`config.mk`:
```
export PLATFORM = ihp-sg13g2
export DESIGN_NAME = rgb_fade_sequencer
export DESIGN_NICKNAME = d
export VERILOG_FILES = /design/src/rtl/rgb_pkg.sv /design/src/rtl/rgb_step_timer.sv /design/src/rtl/rgb_fade_sequencer.sv
export SDC_FILE = /design/constraint.sdc
export NUM_CORES = 1
export LEC_CHECK = 0
export BUFFER_PORTS_ARGS = -buffer_cell sg13g2_buf_2
export CAP_MARGIN = 20
export CORE_MARGIN = 22
export CORE_UTILIZATION = 60
export CTS_CLUSTER_DIAMETER = 150
export CTS_CLUSTER_SIZE = 6
export DETAILED_ROUTE_END_ITERATION = 10
export HOLD_SLACK_MARGIN = 0.06
export PLACE_DENSITY = 0.84
export SLEW_MARGIN = 20
export SYNTH_ARGS = -nofsm -noshare
export SYNTH_HDL_FRONTEND = slang
export SYNTH_SLANG_ARGS = --single-unit
export TNS_END_PERCENT = 30
```
`constraint.sdc`:
```
create_clock -name clk -period 2.25 [get_ports clk]
set_input_delay 0.3375 -clock clk [delete_from_list [all_inputs] [get_ports clk]]
set_output_delay 0.3375 -clock clk [all_outputs]
set_load 0.05 [all_outputs]
```
`src/rtl/rgb_pkg.sv`:
```
// Shared definitions for the RGB fade sequencer: command byte layout,
// FSM state encoding, default timing values and the one-level step helper.
package rgb_pkg;

  // Host / PWM command byte layout
  localparam int MODE_BIT  = 7;
  localparam int COLOR_MSB = 6;
  localparam int COLOR_LSB = 4;
  localparam int LEVEL_MSB = 3;
  localparam int LEVEL_LSB = 0;

  // Default timing (clk cycles)
  localparam int DEF_STEP_CYCLES = 1_000_000;
  localparam int DEF_GAP_CYCLES  = 4;

  typedef enum logic [1:0] {
    S_IDLE      = 2'd0,
    S_ISSUE     = 2'd1,
    S_GAP       = 2'd2,
    S_FADE_WAIT = 2'd3
  } state_t;

  // Move a 4-bit level one step toward target; saturates at target, never wraps.
  function automatic logic [3:0] step_toward(input logic [3:0] cur, input logic [3:0] target);
    if (target > cur) return cur + 4'd1;
    else if (target < cur) return cur - 4'd1;
    else return cur;
  endfunction

endpackage

```
`src/rtl/rgb_step_timer.sv`:
```
// Loadable down-counter. expired is high whenever the count has reached zero;
// a load restarts the count from load_val on the next cycle.
module rgb_step_timer #(
  parameter int STEP_CYCLES = 16
) (
  input  logic                               clk,
  input  logic                               rst,
  input  logic                               load,
  input  logic [$clog2(STEP_CYCLES+1)-1:0]   load_val,
  output logic                               expired
);
  localparam int W = $clog2(STEP_CYCLES + 1);

  logic [W-1:0] count;

  // Count down to zero and stay there until reloaded
  always_ff @(posedge clk or posedge rst) begin
    if (rst) count <= '0;
    else if (load) count <= load_val;
    else if (count != '0) count <= count - W'(1);
  end

  assign expired = (count == '0);

endmodule

```
`src/rtl/rgb_fade_sequencer.sv`:
```
// Turns host command bytes into PWM driver commands, either immediately or as
// a one-level-per-step fade, while keeping command pulses at least GAP_CYCLES
// apart so the PWM driver's two-cycle handshake never misses one.
//
// Handshake: rx_valid is a one-cycle strobe qualifying rx_data; every byte is
// captured (no backpressure), a byte still pending when the next arrives is
// replaced and overrun pulses. cmd_valid is a one-cycle strobe qualifying
// cmd_out; the PWM side is assumed always ready given the enforced spacing.
module rgb_fade_sequencer
  import rgb_pkg::*;
#(
  parameter int STEP_CYCLES = DEF_STEP_CYCLES,
  parameter int GAP_CYCLES  = DEF_GAP_CYCLES
) (
  input  logic       clk,
  input  logic       rst,
  input  logic [7:0] rx_data,
  input  logic       rx_valid,
  output logic [7:0] cmd_out,
  output logic       cmd_valid,
  output logic       busy,
  output logic       overrun
);
  localparam int TW = $clog2(STEP_CYCLES + 1);
  // Timer loaded in the ISSUE cycle expires on the last GAP cycle; reloaded
  // there it expires on the cycle before the next fade step is issued.
  localparam logic [TW-1:0] GAP_LOAD  = TW'(GAP_CYCLES - 3);
  localparam logic [TW-1:0] WAIT_LOAD = TW'(STEP_CYCLES - GAP_CYCLES);

  state_t      state;
  logic        pend_valid;
  logic [7:0]  pend_data;
  logic [2:0]  cur_color;
  logic [3:0]  cur_level;
  logic        fade_active;
  logic [3:0]  fade_target;

  logic        consume;
  logic [3:0]  pend_level;
  logic        pend_fade;
  logic [3:0]  first_level;
  logic [7:0]  consume_cmd;
  logic        timer_load;
  logic [TW-1:0] timer_val;
  logic        timer_expired;

  assign consume = (state == S_IDLE) && pend_valid;
  assign busy    = (state != S_IDLE) || pend_valid;

  // First command produced by the pending byte (a fade starts one step away)
  always_comb begin
    pend_level  = pend_data[LEVEL_MSB:LEVEL_LSB];
    pend_fade   = pend_data[MODE_BIT] && (pend_level != cur_level);
    first_level = pend_fade ? step_toward(cur_level, pend_level) : pend_level;
    consume_cmd = {1'b0, pend_data[COLOR_MSB:COLOR_LSB], first_level};
  end

  assign timer_load = (state == S_ISSUE) || ((state == S_GAP) && timer_expired);
  assign timer_val  = (state == S_ISSUE) ? GAP_LOAD : WAIT_LOAD;

  rgb_step_timer #(.STEP_CYCLES(STEP_CYCLES)) u_timer (
    .clk      (clk),
    .rst      (rst),
    .load     (timer_load),
    .load_val (timer_val),
    .expired  (timer_expired)
  );

  // One-deep pending byte; a byte replaced before consumption flags overrun
  always_ff @(posedge clk or posedge rst) begin
    if (rst) begin
      pend_valid <= 1'b0;
      pend_data  <= '0;
      overrun    <= 1'b0;
    end else begin
      overrun <= rx_valid && pend_valid && !consume;
      if (rx_valid) begin
        pend_valid <= 1'b1;
        pend_data  <= rx_data;
      end else if (consume) begin
        pend_valid <= 1'b0;
      end
    end
  end

  // Command sequencing FSM: issue, enforce spacing, step fades, allow preemption
  always_ff @(posedge clk or posedge rst) begin
    if (rst) begin
      state       <= S_IDLE;
      cmd_out     <= '0;
      cmd_valid   <= 1'b0;
      cur_color   <= '0;
      cur_level   <= '0;
      fade_active <= 1'b0;
      fade_target <= '0;
    end else begin
      cmd_valid <= 1'b0;
      case (state)
        S_IDLE: begin
          if (pend_valid) begin
            cmd_out     <= consume_cmd;
            cmd_valid   <= 1'b1;
            fade_active <= pend_fade;
            fade_target <= pend_level;
            state       <= S_ISSUE;
          end
        end
        S_ISSUE: begin
          cur_color <= cmd_out[COLOR_MSB:COLOR_LSB];
          cur_level <= cmd_out[LEVEL_MSB:LEVEL_LSB];
          state     <= S_GAP;
        end
        S_GAP: begin
          if (timer_expired) begin
            if (pend_valid) begin
              state <= S_IDLE;
            end else if (fade_active && (cur_level != fade_target)) begin
              state <= S_FADE_WAIT;
            end else begin
              fade_active <= 1'b0;
              state       <= S_IDLE;
            end
          end
        end
        S_FADE_WAIT: begin
          if (pend_valid) begin
            state <= S_IDLE;
          end else if (timer_expired) begin
            cmd_out   <= {1'b0, cur_color, step_toward(cur_level, fade_target)};
            cmd_valid <= 1'b1;
            state     <= S_ISSUE;
          end
        end
        default: state <= S_IDLE;
      endcase
    end
  end

endmodule

```
==> results.txt, run 1 <==
- Mean Syn Cell Area: 16.96 um2
* Number of clock sinks seen by CTS: 52
- Entering global routing, the biggest net connects 9 pins.
- Vias in the first global route: 2317
- The synthesized netlist devotes 11.80% of its cell area to compound gates.
- The flow inserted 0 tap cells.
* Core Rows: 24
- Width of the die: 137.6 um
- Cells fill 65.87% of the core in the end.
* Pins over their fanout limit: 0
* Standard cell core area: 8448 um2
* Final count of negative-setup-slack endpoints: 0
* Number of gates resized after CTS: 0
* Endpoint of the worst-slack reg-to-reg timing path: cmd_out[1]$_DFFE_PP0P_
- The worst setup path is launched from a flip-flop.
- Simple-gate portion of the synthesized area: 21.02%
- Power per Cell Area: 672.3 nW/um2
* Number of levels the H-tree was split into: 3
- The synthesized netlist devotes 5.799% of its cell area to XOR and XNOR gates.
- Leading post-synthesis cells by cell area: sg13g2_dfrbpq_1 48%, sg13g2_mux2_1 7.2%, sg13g2_o21ai_1 5.0%, sg13g2_xnor2_1 4.4%, sg13g2_nor2_1 4.1%
- Antenna fix cells: 0
- The analysis attributes to net switching a power of 1.233 mW.
- The first global-routing pass estimated 14000 um of wire.
- For the pin with the worst max-slew slack, the measured transition is 0.3805 ns.
* Proportion of power drawn by the clock network: 9.4%
* Synthesis-to-layout area growth: 5.868%
- Of the synthesized area, sequential elements account for 48.47%.
* Final Max Slew Viols: 0
* Mapped Area: 5256 um2
- Clock Root Buffer: sg13g2_buf_4
- After detailed placement, the total cell area comes to 5412 um2.
- Summed over its instances, the top area cell type makes up 48.47% of the synthesized netlist area.
* Pleak: 210.5 nW
- Via Count: 2326
- Longest Clk Path Bufs: 2
- Port buffering added 20 buffers.
- Wire segments on Metal4 add up to 436 um in the final route.
- The portion of synthesized area spent on multiplexers is 8.388%.
- The clock reaches the later pin of the worst-skew pair after 0.23 ns.
- Sink of the worst hold path: pend_data[2]$_DFFE_PP0P_
- The worst-case IR drop observed on VDD is 6.673 mV.
- Broken down by cell family, the worst path's largest delay share belongs to simple AND/OR/NAND/NOR gates.
- Combinational cells account for 38.7% of the total power.
- Worst Hold Launch: rx_data[2]
- Along the worst hold path, the cell count comes to 3.
* Crit-path max FO: 8
* Type of the worst setup path: reg2reg
* Cell occurring most often along the worst timing path: sg13g2_nor4_2
* Detailed-router iteration count before antenna repair: 4
* Area of the die: 18930 um2
- Final critical delay including setup and external delays: 1.675 ns
* Register bit total from synthesis: 52
- Post-DP HPWL: 6633 um
- Remaining max-slew budget at the tightest pin: 84.82%
- Final TNS setup: 0 ns
* Count of mapped cells out of synthesis: 310
- sg13g2_dfrbpq_1 takes more of the synthesized area than any other cell.
* Postcts setup bufs: 0
- After clock tree synthesis, the flow added hold-fix buffers numbering 0.
* Switching part of the total power: 32.96%
- Net count after synthesis: 321
- Traced cell by cell, the critical path runs through nor4_2 -> nand3_1 -> nor4_2 -> nor2_2 -> and2_1 -> a221oi_1 -> nand3b_1.
* Initial Utilization: 62.22%
- GP Congestion: 0.4981
* Largest stage delay on the critical path: 0.38 ns
- Drc violations: 0
- The worst register-to-register path begins at u_timer.count[0]$_DFFE_PP0P_.
- Worst min path class: in2reg
- Average vias per placed instance: 6.665
- After the first detailed-routing iteration, the DRC count stood at 147.
* Number of buffers created by CTS: 9
- Highest Clock Rate: 596.9 MHz
- The run finished with clean final reports.
- Wire length the detailed router placed on Metal2: 4542 um
- The final number of hold-violating endpoints was 0.
* Max Clock Skew: 0.008417 ns
- Total routing usage reported by global routing: 6.325%
* Post-detailed-route count of antenna-violating nets: 0
* Reg2reg setup slack: 0.57 ns
- Detail-routed net length per standard cell: 24.57 um
* Num ports: 22
- The tool flagged a number of max-cap violations equal to 0.
- Arrival time of the worst setup path: 1.79 ns
* Clock edge transition at the registers on the reported setup and hold paths: 0.05 ns
* Crit path launch: u_timer.count[0]$_DFFE_PP0P_
* Post-layout worst setup margin: 0.5746 ns
- Clock tree from TritonCTS: done
- Global routing finished with a remaining overflow of 0.
- After synthesis, the largest family of logic cells by area is simple AND/OR/NAND/NOR gates.
* Setup repair after global routing missed its margin: no
- Metal3 wire len: 3596 um
* Cell type of the slowest stage on the worst timing path: sg13g2_nand3_1
- Number of warnings issued by yosys: 1
* Post-synthesis cell type count: 36
* Worst setup slack before clock tree synthesis: 0.5967 ns
- CP bufs+invs: 0
- Measured in cells, the most critical reg-to-reg path has a length of 7.
- The floorplan step set the die height to 137.6 um.
- Fraction of power consumed by sequential logic: 52.0%
- The final layout contains routed wiring with a total length of 8575 um.
- Number of antenna violations at the first check in global routing: 0
* Worst slack on hold paths: 0.2697 ns
- STA classifies the critical path endpoint as a flip-flop.
- The internal portion of the total power is 2.508 mW.
* Proportion of layout cells with a drive suffix above 1: 11.46%
* Final instance area: 5565 um2
- The worst path uses 74.46% of the clock period.
- Required time of the critical path: 2.36 ns
- For this run, the post-layout net count is 358.
[routing by layer]
metal	global-route usage, %	vias to the layer above	part of all wire (%)
Metal5	0	-	0
Metal1	-	1186	-
Metal2	16.52	1060	53
Metal3	9.384	80	42
Metal4	0.3422	0	5.1
[through the flow]
step / power (mW) / instances
after floorplan: 3.096 / 310
after global placement: 3.348 / 336
after detailed placement: 3.397 / 336
after CTS: 3.748 / 349
after global routing: 3.950 / 349
final: 3.741 / 349
[synth_stat cells]
master and count:
sg13g2_a21o_1 1, sg13g2_a21oi_1 20, sg13g2_a21oi_2 1, sg13g2_a221oi_1 5, sg13g2_a22oi_1 7, sg13g2_and2_1 9, sg13g2_and3_1 1, sg13g2_buf_1 4
sg13g2_buf_2 4, sg13g2_buf_4 4, sg13g2_buf_8 2, sg13g2_dfrbpq_1 52, sg13g2_inv_1 11, sg13g2_mux2_1 21, sg13g2_mux2_2 3, sg13g2_nand2_1 23
sg13g2_nand2_2 1, sg13g2_nand2b_1 15, sg13g2_nand3_1 6, sg13g2_nand3b_1 3, sg13g2_nand4_1 3, sg13g2_nor2_1 30, sg13g2_nor2_2 2, sg13g2_nor2b_1 10
sg13g2_nor3_1 9, sg13g2_nor3_2 1, sg13g2_nor4_1 4, sg13g2_nor4_2 2, sg13g2_o21ai_1 29, sg13g2_or2_1 2, sg13g2_or2_2 1, sg13g2_or3_1 1
sg13g2_or4_1 1, sg13g2_tielo 1, sg13g2_xnor2_1 16, sg13g2_xor2_1 5
[power by group through the flow]
stage               Combinational, mW  Sequential [mW]  Clock [mW]
finish                           1.45             1.94       0.350
global route                     1.59             1.98       0.387
CTS                              1.44             1.95       0.359
detailed placement               1.43             1.97           0
global placement                 1.40             1.95           0
floorplan                        1.08             2.01           0
[worst register-to-register path, stage delays in order, from the launching register on]
cell	delay, ns
sg13g2_dfrbpq_1	0.23
sg13g2_nor4_2	0.20
sg13g2_nand3_1	0.38
sg13g2_nor4_2	0.27
sg13g2_nor2_2	0.16
sg13g2_and2_1	0.11
sg13g2_a221oi_1	0.11
sg13g2_nand3b_1	0.10
[registers in the layout, indices dropped and copies added (netlist names)]
name / count
cur_color: 3
cur_level: 4
fade_active: 1
pend_valid: 1
overrun: 1
cmd_out: 7
state: 2
u_timer.count: 20
pend_data: 8
fade_target: 4
cmd_valid: 1
[cell type report]
cell class	instances	area [um2]
Multi-Input combinational cell	232	2471
Clock buffer	9	130.6
Inverter	11	59.88
Clock inverter	4	21.77
Timing Repair Buffer	40	326.6
Fill cell	414	2883
Sequential cell	52	2547
Tie cell	1	7.258
[layout by cell type (no fill, tap or decap), types with 4 or more instances in the layout]
master / synthesis / final
sg13g2_and2_1: 9 / 9
sg13g2_nand3_1: 6 / 6
sg13g2_nand2_1: 23 / 23
sg13g2_nor2_1: 30 / 30
sg13g2_dfrbpq_1: 52 / 52
sg13g2_a221oi_1: 5 / 5
sg13g2_o21ai_1: 29 / 29
sg13g2_buf_1: 4 / 20
sg13g2_xnor2_1: 16 / 16
sg13g2_mux2_1: 21 / 21
sg13g2_a22oi_1: 7 / 7
sg13g2_a21oi_1: 20 / 20
sg13g2_nand2b_1: 15 / 15
sg13g2_xor2_1: 5 / 5
sg13g2_nor3_1: 9 / 9
sg13g2_buf_4: 4 / 9
sg13g2_nor2b_1: 10 / 10
sg13g2_nor4_1: 4 / 4
sg13g2_inv_1: 11 / 15
sg13g2_buf_2: 4 / 20
[worst max path at each step]
stage | endpoint | slack (ns) | cells after the start
3_5_place_dp | cmd_out[1]$_DFFE_PP0P_ | 0.60 | 7
6_report | cmd_out[1]$_DFFE_PP0P_ | 0.57 | 7
2_1_floorplan | cmd_out[0]$_DFFE_PP0P_ | 0.79 | 1
5_1_grt | cmd_out[1]$_DFFE_PP0P_ | 0.43 | 7
4_1_cts | cmd_out[1]$_DFFE_PP0P_ | 0.58 | 7
3_3_place_gp | cmd_out[1]$_DFFE_PP0P_ | 0.68 | 7
[cells by family (layout without fill, tap and decap cells)]
group,count (synthesis),in the layout
AO/OA/AOI/OAI,63,63
flip-flops,52,52
XOR/XNOR,21,21
buffers and inverters,25,64
multiplexers,24,24
other,1,1
AND/OR/NAND/NOR,124,124
Power figures use the tool's default switching activity.
==> inputs of run 2 (changes only) <==
Settings changed: CORE_UTILIZATION 60 to 54, PLACE_DENSITY 0.84 to 0.8.
Clock period 2.25 ns to 1.5 ns, I/O delays scaled along.
==> results.txt, run 2 (same netlist as run 1, synthesis figures left out) <==
- The flow ran to the end, and the final reports show no timing, DRC or antenna violations.
- In this run the critical register-to-register path is launched from pend_data[1]$_DFFE_PP0P_.
- The number of cells in the design after placement is 354 (+5.4%).
* Pins over their fanout limit: 0 (unchanged)
- Post-detailed-route count of antenna-violating nets: 0 (unchanged)
- Commonest non-fill, non-tap cell in the layout: sg13g2_dfrbpq_1
- Drc violations: 0 (unchanged)
* Number of DRC markers in iteration 0: 220 (+50%)
- Width of the die: 142.7 um (+3.7%)
- Type of the worst setup path: reg2reg
- Sort of element at the end of the critical path: flip-flop
- The critical path data arrival time is 1.52 ns (-0.27 ns).
- The transition time at the pin with the least slew margin is 0.2934 ns (-0.08713 ns).
- The via count of the first global-routing pass came to 2339 (+0.95%).
* Proportion of layout cells with a drive suffix above 1: 13.86% (+2.4 points)
- In this run the most critical hold path is launched from rx_data[3].
- The time the worst path needs with I/O delays and setup came to 1.424 ns (-0.2514 ns).
* Highest-count cells in the layout ignoring fill and taps: 52 x sg13g2_dfrbpq_1, 31 x sg13g2_buf_1, 30 x sg13g2_nor2_1
- The highest achievable clock rate is 702.2 MHz (+18%).
- WL final: 8966 um (+4.6%)
* Period utilization: 94.94% (+20 points)
- The clock-pin transition on the worst setup and hold timing paths came to 0.05 ns (about the same).
- Post-DP HPWL: 6827 um (+2.9%)
- The detailed-routing iteration count for the pre-antenna-repair pass came to 4 (unchanged).
- Clock tree from TritonCTS: done
* Longest Clk Path Bufs: 2 (unchanged)
- The count of input and output buffers is 20 (unchanged).
* Metal3 wire len: 3962 um (+10%)
- The power density of the placed cells was 993.8 nW/um2 (+48%).
* Antenna fix cells: 0 (unchanged)
- Area of the die: 20350 um2 (+7.5%)
* Average vias per placed instance: 6.418 (-3.7%)
- Number of max-capacitance violations reported: 0 (unchanged)
- Final layout net count: 377 (+5.3%)
* Required time of the critical path: 1.60 ns (-0.76 ns)
- The final count of negative-setup-slack endpoints is 0 (unchanged).
- The worst voltage drop across the vdd grid is 9.972 mV (+49%).
- The critical path starts at pend_data[1]$_DFFE_PP0P_.
- Pleak: 251.2 nW (+19%)
- Final Max Slew Viols: 0 (unchanged)
- Wire length of the first global-routing pass: 14030 um (+0.20%)
* Core Rows: 25 (+4.2%)
- Detail-routed net length per standard cell: 24.36 um (-0.84%)
- The global router's overall resource usage is 6.220% (-0.11 points).
- Number of buffers created by CTS: 9 (unchanged)
* Hold-fix buffers at CTS: 0 (unchanged)
- Placed Area: 5568 um2 (+2.9%)
* Remaining max-slew budget at the tightest pin: 88.30% (+3.5 points)
- Via Count: 2362 (+1.5%)
- Number of clock sinks seen by CTS: 52 (unchanged)
* Number of levels the H-tree was split into: 3 (unchanged)
* Num ports: 22 (unchanged)
- Crit-path max FO: 6 (-2)
- Initial Utilization: 56.53% (-5.7 points)
* Number of tapcells: 0 (unchanged)
- Number of cells in the finished layout apart from fillers: 368 (+5.4%)
- Insertion delay to the later sink of the worst-skew pair: 0.24 ns (about the same)
- Die height: 142.7 um (+3.7%)
* Wire length the detailed router placed on Metal2: 4739 um (+4.3%)
- The initial antenna violation count was 0 (unchanged).
- Setup repair after global routing could not meet its margin everywhere.
- Total congestion overflow after global routing: 0 (unchanged)
* Most flops, register: u_timer.count
* Type of origin of the critical path: flip-flop
- The final weighted congestion of routability-driven global placement is 0.4963 (-0.36%).
- The area of all placed cells without fillers is 5761 um2 (+3.5%).
- In the final layout, the registers with the most flip-flops are u_timer.count (20), pend_data (8), cmd_out (7).
- Clock Root Buffer: sg13g2_buf_4
- Standard cell core area: 9299 um2 (+10%)
- The total length of routed Metal4 wires came to 264 um (-39%).
- Reg2reg setup slack: 0.08 ns (-0.50 ns)
* Final hold vios: 0 (unchanged)
- Max Clock Skew: 0.007955 ns (-0.0004623 ns)
- From synthesis to final layout, the design area changed by 9.596%.
- Number of flip-flops in the largest register: 20 (unchanged)
* Worst min path class: in2reg
- Maximum number of pins on one net before global-route repair: 9 (unchanged)
==> run 2: changes by cell type in the layout (fill, tap and decap cells not counted), sizes merged <==
cell / before / now
buf: 49 / 68
==> run 2: per-stage QoR <==
stage          hold WS [ns]  setup slack [ns]  power (mW)  utilization, %  setup TNS (ns)
2_1_floorplan        0.2690            0.1570       4.644               -               0
3_3_place_gp         0.2860           0.03525       5.094           59.88               0
3_5_place_dp         0.2895           0.02543       5.152           59.88               0
4_1_cts              0.1310          0.007758       5.688           61.52               0
5_1_grt              0.1261          -0.03023       6.025           61.95        -0.04203
6_report             0.1419           0.07596       5.725           61.95               0
==> run 2: routing by layer <==
layer   track usage [%]  up-vias  share of wire [%]
Metal1                -     1221                  -
Metal2            16.44     1083                 53
Metal3            9.340       58                 44
Metal4                0        0                2.9
Metal5                0        -                  0
==> run 2: path summary, 6_finish.rpt <==
check,to,depth (start not counted)
min in group asynchronous,cmd_out[4]$_DFFE_PP0P_,2
max in group asynchronous,u_timer.count[11]$_DFFE_PP0P_,4
setup / recovery,cmd_out[2]$_DFFE_PP0P_,7
hold reg to reg,fade_active$_DFFE_PP0P_,2
setup reg to reg,cmd_out[2]$_DFFE_PP0P_,7
hold / removal,pend_data[3]$_DFFE_PP0P_,3
==> run 2: timing repair <==
item | 4_1_cts | 5_1_grt
setup buffers | 0 | 1
resized for setup | 0 | 4
setup endpoints to repair | 1 | 8
cloned | 0 | 0
pin swaps | 1 | 3
==> run 2: cell type report <==
type | instances | area, um2
clock inverter | 4 | 21.77
clock buffer | 9 | 130.6
multi-input combinational | 232 | 2495
timing repair buffer | 59 | 499.0
inverter | 11 | 59.88
sequential | 52 | 2547
fill | 483 | 3538
tie | 1 | 7.258
==> run 2: worst max-delay path, stage by stage (launching register included) <==
cell             delay (ns)
sg13g2_dfrbpq_1        0.26
sg13g2_nand2b_1        0.12
sg13g2_a221oi_1        0.28
sg13g2_nor3_1          0.09
sg13g2_o21ai_1         0.14
sg13g2_a22oi_1         0.11
sg13g2_mux2_1          0.16
sg13g2_a221oi_1        0.12
==> run 2: report_power, final <==
group	internal, mW	total (mW)	switching, mW
clock	0.229	0.532	0.303
sequential	2.61	2.91	0.301
combinational	0.993	2.28	1.29
==> inputs of run 3 (changes only) <==
Settings changed: CORE_UTILIZATION 54 to 45, PLACE_DENSITY 0.8 to 0.68.
==> results.txt, run 3 (same netlist as run 1, synthesis figures left out) <==
- The violation count after the first detailed-routing iteration was 145 (-34%).
- The post-route antenna net violation count came to 0 (unchanged).
- The worst voltage drop across the vdd grid came to 6.806 mV (-32%).
* Most flops, register: u_timer.count
- The worst relative slew slack is 88.97% (+0.67 points).
- Filler instances: 650 (+35%)
* Final critical delay including setup and external delays: 1.390 ns (-0.03397 ns)
- The instance count along the most critical hold path came to 3 (unchanged).
- The library cell used most frequently in the layout, excluding fill and tap cells, is sg13g2_dfrbpq_1.
- The routed length on Metal3 was 4084 um (+3.1%).
- Detail-routed net length per standard cell: 24.85 um (+2.0%)
- Detailed-router iteration count before antenna repair: 4 (unchanged)
- The number of H-tree levels is 3 (unchanged).
* Longest Clk Path Bufs: 2 (unchanged)
- The quantity of hold-fixing buffers added after cts came to 0 (unchanged).
- Average vias per placed instance: 6.338 (-1.3%)
- Number of flip-flops in the largest register: 20 (unchanged)
- Status: finished, final reports clean
- Pleak: 378.5 nW (+51%)
- The number of well-tap cells placed was 0 (unchanged).
- The die boundary width is 152.1 um (+6.6%).
- Reg2reg setup slack: 0.11 ns (+0.03 ns)
- Total congestion overflow after global routing: 0 (unchanged)
- The total power draw came to 5.767 mW (+0.73%).
- By startpoint and endpoint, the worst setup path is classified as reg2reg.
- The maximum clock skew at final layout came to 0.003726 ns (-0.004228 ns).
- The area of the die came to 23130 um2 (+14%).
- Power per Cell Area: 999.5 nW/um2 (+0.57%)
- Sort of element at the end of the critical path: flip-flop
- The max-fanout violation count came to 0 (unchanged).
* Clock Root Buffer: sg13g2_buf_4
- The final antenna diode count was 0 (unchanged).
- Maximum number of pins on one net before global-route repair: 9 (unchanged)
- R2R Path Start: u_timer.count[0]$_DFFE_PP0P_
* Final hold vios: 0 (unchanged)
* Required time of the critical path: 1.62 ns (+0.02 ns)
- The total I/O pin count came to 22 (unchanged).
- The layout cell share with drive strength beyond 1 came to 14.32% (+0.47 points).
* Standard cell core area: 11380 um2 (+22%)
- The area growth from synthesis to layout is 9.769%.
- Placed Area: 5548 um2 (-0.36%)
- Via Count: 2345 (-0.72%)
* Core Rows: 28 (+12%)
- Number of clock sinks seen by CTS: 52 (unchanged)
- Number of antenna violations at the first check in global routing: 0 (unchanged)
- Clock tree from TritonCTS: done
* Number of cells in the finished layout apart from fillers: 370 (+0.54%)
- Total routing usage reported by global routing: 5.514% (-0.71 points)
- Endpoint of the worst-slack reg-to-reg timing path: cmd_out[1]$_DFFE_PP0P_
- The count of input and output buffers is 20 (unchanged).
- The floorplan die height was 152.1 um (+6.6%).
- Initial Utilization: 46.19% (-10 points)
- The worst hold path begins at rx_data[3].
* Insertion delay to the later sink of the worst-skew pair: 0.24 ns (about the same)
* Detailed-routed wire length on Metal4: 549 um (+110%)
- The number of nets in the layout came to 379 (+0.53%).
- The global-route wire length before repair came to 14640 um (+4.4%).
- The depth of the worst register-to-register path came to 8 (+1).
* Vias in the first global route: 2404 (+2.8%)
* Highest-count cells in the layout ignoring fill and taps: 50 x sg13g2_dfrbpq_1, 34 x sg13g2_buf_1, 30 x sg13g2_nor2_1
- Post-DP HPWL: 7142 um (+4.6%)
* Setup repair after global routing missed its margin: yes
- Number of max-capacitance violations reported: 0 (unchanged)
- Type of origin of the critical path: flip-flop
- The number of cells in the design after placement was 353 (-0.28%).
- The final weighted congestion of routability-driven global placement came to 0.4922 (-0.83%).
- The transition time at the pin with the least slew margin came to 0.2767 ns (-0.01669 ns).
- Largest registers: u_timer.count (20), pend_data (8), cmd_out (7)
* Worst min path class: in2reg
- WL final: 9195 um (+2.6%)
- Sink of the worst hold path: pend_data[3]$_DFFE_PP0P_
* Highest Clock Rate: 719.4 MHz (+2.4%)
- The number of buffers created by CTS is 9 (unchanged).
- The Metal2 wire length is 4561 um (-3.8%).
- Drc violations: 0 (unchanged)
- The critical path data arrival time is 1.51 ns (about the same).
- Crit-path max FO: 8 (+2)
- Clock edge transition at the registers on the reported setup and hold paths: 0.05 ns (about the same)
* Final instance area: 5770 um2 (+0.16%)
* Period utilization: 92.67% (-2.3 points)
* Final count of negative-setup-slack endpoints: 0 (unchanged)
- The total count of max-transition violations in the final report came to 0 (unchanged).
-- run 3: layout make-up --
| type | count | area (um2) | share of cell area (%) |
|---|---|---|---|
| Clock buffer | 9 | 130.6 | 2.264 |
| Clock inverter | 4 | 21.77 | 0.3774 |
| Inverter | 11 | 59.88 | 1.038 |
| Multi-Input combinational cell | 232 | 2502 | 43.36 |
| Sequential cell | 52 | 2551 | 44.21 |
| Tie cell | 1 | 7.258 | 0.1258 |
| Timing Repair Buffer | 61 | 497.1 | 8.616 |
-- run 3: routing by layer --
metal	share of wire [%]	global-route usage [%]	vias to the layer above
Metal1	-	-	1230
Metal2	50	13.65	1042
Metal3	44	8.734	73
Metal4	6.0	0.2958	0
Metal5	0	0	-
-- run 3: critical path, stage by stage (launching register included) --
cell             delay, ns
sg13g2_dfrbpq_1       0.23
sg13g2_nor4_2         0.17
sg13g2_nand3_1        0.09
sg13g2_buf_2          0.14
sg13g2_nor4_2         0.19
sg13g2_nor2_2         0.13
sg13g2_and2_1         0.10
sg13g2_a221oi_1       0.11
sg13g2_nand3b_1       0.10
-- run 3: through the flow --
step	setup TNS [ns]	hold slack (ns)	setup WS [ns]	utilization, %
finish	0	0.1535	0.1099	50.70
global route	-0.01066	0.1360	-0.01066	50.70
CTS	0	0.1432	0.001309	50.10
detailed placement	0	0.2882	0.01636	48.76
global placement	0	0.2878	0.09688	48.76
floorplan	0	0.2690	0.1570	-
-- run 3: worst max-delay path by stage --
stage	from	end	slack, ns
6_report	u_timer.count[0]$_DFFE_PP0P_	cmd_out[1]$_DFFE_PP0P_	0.11
5_1_grt	u_timer.count[0]$_DFFE_PP0P_	cmd_out[1]$_DFFE_PP0P_	-0.01
4_1_cts	u_timer.count[16]$_DFFE_PP0P_	cmd_out[1]$_DFFE_PP0P_	0.001
3_5_place_dp	u_timer.count[16]$_DFFE_PP0P_	cmd_out[1]$_DFFE_PP0P_	0.02
3_3_place_gp	u_timer.count[16]$_DFFE_PP0P_	cmd_out[1]$_DFFE_PP0P_	0.1
2_1_floorplan	rst	cmd_out[0]$_DFFE_PP0P_	0.16
-- run 3: timing repair --
action / CTS / global route
gates resized for setup: 0 / 6
setup buffers: 0 / 4
endpoints found under the setup margin: 0 / 20
endpoints found under the hold margin: 0 / 0
-- run 3: power by group --
part | internal [mW] | switching, mW
Clock | 0.229 | 0.299
Sequential | 2.61 | 0.303
Combinational | 1.03 | 1.29
